$ cat config.mk
export PLATFORM = ihp-sg13g2
export DESIGN_NAME = chunked_seq_adder
export DESIGN_NICKNAME = d
export VERILOG_FILES = /design/src/rtl/chunked_seq_adder_pkg.sv /design/src/rtl/chunked_seq_adder_chunk_fa.sv /design/src/rtl/chunked_seq_adder.sv
export SDC_FILE = /design/constraint.sdc
export NUM_CORES = 1
export LEC_CHECK = 0
export BUFFER_PORTS_ARGS = -buffer_cell sg13g2_buf_4
export CORE_MARGIN = 20
export CORE_UTILIZATION = 50
export DETAILED_ROUTE_END_ITERATION = 8
export GPL_TIMING_DRIVEN = 0
export PLACE_DENSITY = 0.75
export SYNTH_ARGS = -nofsm -noshare
export SYNTH_HDL_FRONTEND = slang
export SYNTH_HIERARCHICAL = 1
export SYNTH_SLANG_ARGS = --single-unit
$ cat constraint.sdc
create_clock -name clk -period 2.2 [get_ports clk]
set_input_delay 0.33 -clock clk [delete_from_list [all_inputs] [get_ports clk]]
set_output_delay 0.33 -clock clk [all_outputs]
set_load 0.005 [all_outputs]
$ cat src/rtl/chunked_seq_adder_pkg.sv
// Shared types and sizing helpers for the chunked sequential adder.
package chunked_seq_adder_pkg;

   typedef enum logic [1:0] {StIdle, StBusy, StDone} state_t;

   function automatic int unsigned num_chunks(input int unsigned width, input int unsigned chunk);
      return (chunk == 0) ? 1 : width / chunk;
   endfunction

   // Chunk index counter needs at least one bit even when NCHUNK == 1.
   function automatic int unsigned idx_width(input int unsigned nchunk);
      return (nchunk > 1) ? $clog2(nchunk) : 1;
   endfunction

endpackage

$ cat src/rtl/chunked_seq_adder_chunk_fa.sv
// Combinational CHUNK-bit adder slice; also exposes the carry into its MSB for overflow detection.
module chunk_fa #(
   parameter int unsigned CHUNK = 4
) (
   input  logic [CHUNK-1:0] a,
   input  logic [CHUNK-1:0] b,
   input  logic             cin,
   output logic [CHUNK-1:0] sum,
   output logic             cout,
   output logic             c_msb
);

   always_comb begin
      {cout, sum} = {1'b0, a} + {1'b0, b} + {{CHUNK{1'b0}}, cin};
      // Sum bit is a^b^carry_in, so the carry into the MSB falls out directly.
      c_msb = a[CHUNK-1] ^ b[CHUNK-1] ^ sum[CHUNK-1];
   end

endmodule

$ cat src/rtl/chunked_seq_adder.sv
// Multi-cycle WIDTH-bit adder, CHUNK bits per clock through one slice, valid/ready on both sides.
// Optional subtract mode and signed-overflow output under `define CHUNKED_SEQ_ADDER_SUB_EN.
module chunked_seq_adder
   import chunked_seq_adder_pkg::*;
#(
   parameter int unsigned WIDTH = 16,
   parameter int unsigned CHUNK = 4
) (
   input  logic             clk,
   input  logic             rst,
   input  logic             in_valid,
   output logic             in_ready,
   input  logic [WIDTH-1:0] a,
   input  logic [WIDTH-1:0] b,
   input  logic             cin,
`ifdef CHUNKED_SEQ_ADDER_SUB_EN
   input  logic             sub,
   output logic             ovf,
`endif
   output logic             out_valid,
   input  logic             out_ready,
   output logic [WIDTH-1:0] sum,
   output logic             cout,
   output logic             busy
);

   localparam int unsigned NCHUNK = num_chunks(WIDTH, CHUNK);
   localparam int unsigned IW     = idx_width(NCHUNK);
   localparam logic [IW-1:0]    LastIdx   = IW'(NCHUNK - 1);
   localparam logic [WIDTH-1:0] ChunkMask = WIDTH'({CHUNK{1'b1}});

   if (CHUNK == 0 || CHUNK > WIDTH || (WIDTH % CHUNK) != 0) begin : g_cfg_check
      $error("chunked_seq_adder: WIDTH must be a non-zero multiple of CHUNK");
   end

   state_t           state_q, state_d;
   logic [IW-1:0]    idx_q, idx_d;
   logic             carry_q, carry_d;
   logic [WIDTH-1:0] accum_q, accum_d;
   logic [WIDTH-1:0] a_q, a_d, b_q, b_d;
   logic [WIDTH-1:0] sum_q, sum_d;
   logic             cout_q, cout_d;

   logic [WIDTH-1:0] b_eff;
   logic             cin_eff;
   logic [31:0]      base;
   logic [CHUNK-1:0] sl_a, sl_b, sl_sum;
   logic             sl_cout, msb_carry;

`ifdef CHUNKED_SEQ_ADDER_SUB_EN
   logic ovf_q, ovf_d;
   // a - b - cin == a + ~b + ~cin
   assign b_eff   = sub ? ~b : b;
   assign cin_eff = sub ^ cin;
   assign ovf     = ovf_q;
`else
   logic unused_msb_carry;
   assign b_eff            = b;
   assign cin_eff          = cin;
   assign unused_msb_carry = msb_carry;
`endif

   assign base = idx_q * CHUNK;
   assign sl_a = CHUNK'(a_q >> base);
   assign sl_b = CHUNK'(b_q >> base);

   chunk_fa #(
      .CHUNK (CHUNK)
   ) u_slice (
      .a     (sl_a),
      .b     (sl_b),
      .cin   (carry_q),
      .sum   (sl_sum),
      .cout  (sl_cout),
      .c_msb (msb_carry)
   );

   always_comb begin
      state_d = state_q;
      idx_d   = idx_q;
      carry_d = carry_q;
      accum_d = accum_q;
      a_d     = a_q;
      b_d     = b_q;
      sum_d   = sum_q;
      cout_d  = cout_q;
`ifdef CHUNKED_SEQ_ADDER_SUB_EN
      ovf_d   = ovf_q;
`endif
      unique case (state_q)
         StIdle: begin
            if (in_valid) begin
               a_d     = a;
               b_d     = b_eff;
               carry_d = cin_eff;
               idx_d   = '0;
               state_d = StBusy;
            end
         end
         StBusy: begin
            accum_d = (accum_q & ~(ChunkMask << base)) | (WIDTH'(sl_sum) << base);
            carry_d = sl_cout;
            if (idx_q == LastIdx) begin
               sum_d   = accum_d;
               cout_d  = sl_cout;
`ifdef CHUNKED_SEQ_ADDER_SUB_EN
               ovf_d   = msb_carry ^ sl_cout;
`endif
               state_d = StDone;
            end else begin
               idx_d = idx_q + 1'b1;
            end
         end
         StDone: begin
            if (out_ready) state_d = StIdle;
         end
         default: state_d = StIdle;
      endcase
   end

   always_ff @(posedge clk or posedge rst) begin
      if (rst) begin
         state_q <= StIdle;
         idx_q   <= '0;
         carry_q <= 1'b0;
         accum_q <= '0;
         a_q     <= '0;
         b_q     <= '0;
         sum_q   <= '0;
         cout_q  <= 1'b0;
`ifdef CHUNKED_SEQ_ADDER_SUB_EN
         ovf_q   <= 1'b0;
`endif
      end else begin
         state_q <= state_d;
         idx_q   <= idx_d;
         carry_q <= carry_d;
         accum_q <= accum_d;
         a_q     <= a_d;
         b_q     <= b_d;
         sum_q   <= sum_d;
         cout_q  <= cout_d;
`ifdef CHUNKED_SEQ_ADDER_SUB_EN
         ovf_q   <= ovf_d;
`endif
      end
   end

   assign in_ready  = (state_q == StIdle);
   assign out_valid = (state_q == StDone);
   assign busy      = (state_q != StIdle);
   assign sum       = sum_q;
   assign cout      = cout_q;

endmodule

# Word level (Yosys, flattened, before mapping)

Cells that the tools add are included.
Widths: inputs -> output; s select.

Register bits: 70
Bits of input ports: 37
Word-level logic and storage cells: 42

$add $sub $neg: 3
Equal/unequal tests: 7
Shifts and indexed selects: 4
Mux-type cells: 9
Bitwise logic cells: 3
Reduce and logical (&&, ||, !) cells: 8

Operators by type and width:

| operator             | count |
|---|---|
| $shr 16x4->4         | 2 |
| $and 16x16->16       | 1 |
| $not 16->16          | 1 |
| $or 16x16->16        | 1 |
| $shl 4x4->16         | 1 |
| $shl 4x4->16 const A | 1 |
| $mux 2               | 5 |
| $ne 2x2->1 const B   | 3 |
| $pmux 2 s3           | 1 |
| $reduce_and 2->1     | 3 |
| $reduce_and 3->1     | 2 |
| $add 4x4->5          | 1 |
| $add 5x1->5          | 1 |
| $eq 2x2->1 const B   | 2 |
| $pmux 2 s2           | 1 |
| $reduce_bool 2->1    | 2 |
| $add 2x1->2 const B  | 1 |
| $eq 2x1->1 const B   | 1 |
| $logic_not 2->1      | 1 |
| $ne 2x1->1 const B   | 1 |
| $pmux 1 s2           | 1 |
| $mux 1               | 1 |

# Longest topological paths before layout

Depth after elaboration: 5
Mapped depth: 8
Gate-level depth less buffers: 7

# By module

Netlist, hierarchy kept.

By module, submodules not included:

| module            | instances | cells each | area each (um^2) |
|---|---|---|---|
| chunked_seq_adder | 1         | 172        | 5085.8 |
| chunk_fa          | 1         | 22         | 243.1 |

# Worst setup path before layout

OpenSTA, ideal clock, no wires.

Path kind: register to register
Start: register idx_q[1]
End: register accum_q[3]
Setup time: 0.122 ns
Arrival: 1.290 ns
Setup slack: 0.787 ns
Stages on the path, launching flop included: 9
Buffers on the path: 1
Path through: dfrbpq_1 > buf_1 > mux4_1 > nor2_1 > or3_1 > a21o_1 > inv_2 > xnor2_1 > mux2_1

Cells in the longest elaborated chain, start to end: 5

Ends and longest elaborated chain:

| what                   | line                             | source |
|---|---|---|
| start, declared        | chunked_seq_adder.sv:37          | `logic [IW-1:0] idx_q, idx_d;` |
| start signal, assigned | chunked_seq_adder.sv:136         | `idx_q <= idx_d;` |
| $shr 16x4->4           | chunked_seq_adder.sv:64          | `assign sl_a = CHUNK'(a_q >> base);` |
| via sl_a[1]            | chunked_seq_adder.sv:47          | `logic [CHUNK-1:0] sl_a, sl_b, sl_sum;` |
| $add 4x4->5            | chunked_seq_adder_chunk_fa.sv:14 | `{cout, sum} = {1'b0, a} + {1'b0, b} + {{CHUNK{1'b0}}, cin};` |
| $add 5x1->5            | chunked_seq_adder_chunk_fa.sv:14 |  |
| via sl_sum[3]          | chunked_seq_adder.sv:47          |  |
| $shl 4x4->16           | chunked_seq_adder.sv:101         | `accum_d = (accum_q & ~(ChunkMask << base)) \| (WIDTH'(sl_sum) << base);` |
| $or 16x16->16          | chunked_seq_adder.sv:101         |  |
| end signal, assigned   | chunked_seq_adder.sv:138         | `accum_q <= accum_d;` |
| end, declared          | chunked_seq_adder.sv:39          | `logic [WIDTH-1:0] accum_q, accum_d;` |

The timed path passes the listed nets, and every way through them passes these cells.
A chain may end at the register's enable or synchronous reset.

# Worst setup path in the final report

Start: register idx_q[0]
End: register sum_q[15], in the netlist sum[15]

Cells in the longest elaborated chain, start to end: 5

Ends and longest elaborated chain:

| what                 | line                             | source |
|---|---|---|
| $shr 16x4->4         | chunked_seq_adder.sv:64          |  |
| via sl_a[0]          | chunked_seq_adder.sv:47          |  |
| $add 4x4->5          | chunked_seq_adder_chunk_fa.sv:14 |  |
| $add 5x1->5          | chunked_seq_adder_chunk_fa.sv:14 |  |
| via sl_sum[3]        | chunked_seq_adder.sv:47          |  |
| $shl 4x4->16         | chunked_seq_adder.sv:101         |  |
| $or 16x16->16        | chunked_seq_adder.sv:101         |  |
| end signal, assigned | chunked_seq_adder.sv:141         | `sum_q <= sum_d;` |
| end, declared        | chunked_seq_adder.sv:41          | `logic [WIDTH-1:0] sum_q, sum_d;` |

The timed path passes the listed nets, and every way through them passes these cells.

==> results.txt <==
- Initial drt markers: 85
- The net count of the finished layout is 323.
- Core Region: 10,100 um2
- Max transition margin: between 80% and 90%
- In this run the most critical hold path is launched from b[1].
* CTS Buf Count: 17
* Antenna diode count: 0
* Clock latency on the worst-skew pair: 330 ps
- Largest net degree at the start of global routing: 17
- The worst setup path is captured at a flop.
* Final HPWL from detailed placement: 6950 um
* FF-to-FF path depth: 9
- The critical path crosses 9 cells after its start point.
- Final-layout setup total negative slack: 0 ps
- Register cell area after layout: roughly 3200 um2
- The number of hold violations in the final report is 0.
- The number of antenna violations at the first check in global routing was 0.
- CTS Buffer Depth: 2
- Averaged over all synthesized cells, the footprint is about 27 um2.
- The post-route netlist has 30.2% of its cells at a drive strength greater than 1.
- Pin placement for this block handled 57 I/O pins.
- Critical path start-end classification: flop to flop
* Total via count in the routed design: 1,738
- In this run the worst path has a maximum fanout of 8.
- Post-synth net total: 231
- Metal4 Wirelength: 116 um
- Counting every sink on the clock net gives 66.
- CTS resizes: 0
- Detail Route Metal3 WL: 3910 um
- Summed over all layers, the routed wires come to 8860 um.
* Number of distinct library cell variants in the gate-level netlist after synthesis: 30
- DIE AREA: 20,500 um2
* Antenna-violating nets left: 0
- Filler Cells Inserted: approximately 460
- After floorplanning, the core was divided into 26 placement rows.
- Combined area of all synthesized cells: 5330 um2
- The most critical setup path has its startpoint at idx_q[0].
- The worst hold path passes through 2 cells.
* First-pass GRT wire length: 13,700 um
- Routed wire per std cell: between 20 and 30 um
- Transition time at the pin with the least slew margin: about 370 ps
- The root buffer cell chosen for the clock tree is sg13g2_buf_4.
- At the worst endpoint, the arrival time is approximately 2100 ps.
- In the routed design, unresolved DRC markers number 0.
* Final Wtd Congestion: 0.516
- The number of max-fanout violations in the final report was 1.
- Layout-stage area growth over the synthesis result: 26.4%
- At the worst endpoint, the required time is 2410 ps.
- Between clock sinks in the finished design, the worst skew comes to between 2 and 2.5 ps.
- Clock edge transition at the registers on the reported setup and hold paths: 30 ps
* H-Tree Depth: 4
- The multi-input combinational cells in the finished layout cover a total of 1900 um2.
* CTS tree: built
- Number of violations of the max-capacitance limit: 0
- Together, buffers and inverters on the worst path number 3.
* Setup repair after global routing missed its margin: false
- The largest single stage delay on the critical path is 360 ps.
- 1st-pass router iterations: 4
* CP max stage cell: sg13g2_mux4_1
- Walking the worst path, the cells encountered are buf_2 > buf_1 > mux4_1 > nor2_1 > or3_1 > a21o_1 > inv_2 > xnor2_1 > mux2_1.
- Post CTS Setup Buffer Count: 0
- The worst path uses 84.7% of the clock period.
* Via density: 5.83
- Cells after synthesis: 194
* Initial core utilization: a little over half
- Vertical extent of the die: between 100 and 150 um
- During synthesis, Yosys emitted a total of 4 warnings.
- Final max-slew violation count: 0
- Cell type group with the largest total delay on the critical path: multiplexers
* All-layer global routing usage: 6.35%
* Number of global-route vias before repair: 1,952
- Fin crit period: 1860 ps
- Derived from the worst setup path, the maximum achievable clock frequency is between 500 and 600 MHz.
* Reg2reg start: idx_q[0]
- During placement, the flow inserted port buffers numbering between 50 and 60.
- The floorplan step set the die width to 143 um.
- Status: finished with violations
- After synthesis, flip-flops and latches occupy 60.7% of the total area.
* Nature of the critical path startpoint: flop
- In the final routing, the length of wire on Metal2 measures 4840 um.
* Setup Viol. Count Final: 0
* Flip-flop and latch count after synthesis: 66
* Violated checks: max-fanout violations
- The flow inserted 0 tap cells.
* Total grt overflow: 0
- Worst hold margin: around 190 ps
- Hold-fix buffer count after cts: 0
* Path type of the worst min-delay path: input pin to flop
## path summary, 6_finish.rpt
path	slack (ps)	to
setup / recovery	340	sum[15]
hold / removal	190	b_q[1]
setup reg to reg	340	sum[15]
hold reg to reg	320	accum_q[5]
max in group asynchronous	1220	sum[0]
min in group asynchronous	360	b_q[8]
## cells in the mapped netlist (all sizes together)
library cell,count,area (um2)
a21o,1,12.7
nand3,1,9.07
o21ai,2,18.1
a22oi,1,10.8
or3,1,12.7
a21oi,5,50.8
nand3b,1,12.7
nor3,7,78.0
inv,5,34.5
nand2,3,25.4
nand2b,6,59.9
or2,1,10.9
buf,8,158
nor2b,2,18.1
and2,1,9.07
xnor2,7,102
xor2,1,14.5
dfrbpq,66,3230
mux2,61,1110
nor2,6,43.5
mux4,8,305
## metrics by stage
step                cell area [um2]  util (%)  worst slack [ps]  std cells
finish                         6730      66.7               336        298
global route                   6730      66.7               205        298
CTS                            6730      66.7               312        298
detailed placement             6270      62.1               338        267
global placement               6140      60.8               100        250
floorplan                      5330         -               508        194
## registers in the layout, summed over array words and instances, names as in the netlist
register  count
idx_q         2
carry_q       1
cout          1
a_q          16
sum          16
b_q          16
accum_q      12
state_q       2
## placed cells by master (no fill, tap or decap), types with 4 or more instances in the layout
master	netlist	routed
sg13g2_a21oi_1	4	4
sg13g2_dfrbpq_1	66	66
sg13g2_nor3_1	5	5
sg13g2_nor2_1	6	6
sg13g2_mux2_1	59	59
sg13g2_nand2b_1	5	5
sg13g2_xnor2_1	7	7
sg13g2_buf_1	1	18
sg13g2_buf_8	6	22
sg13g2_mux4_1	8	8
sg13g2_buf_4	0	57
sg13g2_inv_1	3	17
## kinds of logic after synthesis
family / share of synthesized area [%]
muxes: 26.6
buffers and inverters: 3.61
DFF: 60.7
AOI/OAI and AO/OA: 1.74
xor gates and xnor gates: 2.18
and+or+nand+nor: 5.24
## layout make-up
cell class	count	area share (%)
Clock inverter	14	1.13
Clock buffer	17	5.82
Buffer	8	2.34
Timing Repair Buffer	73	13.9
Sequential cell	66	48.0
Inverter	5	0.512
Multi-Input combinational cell	115	28.3
## metal layers
layer / global-route usage [%] / part of all wire, % / up-vias
Metal1: - / - / 953
Metal2: 16.0 / 55 / 773
Metal3: 10.1 / 44 / 12
Metal4: 0 / 1.3 / 0
Metal5: 0 / 0 / -
Power is not shown: default switching activity piles up to over one toggle a cycle in this logic, so the estimate is an artifact.
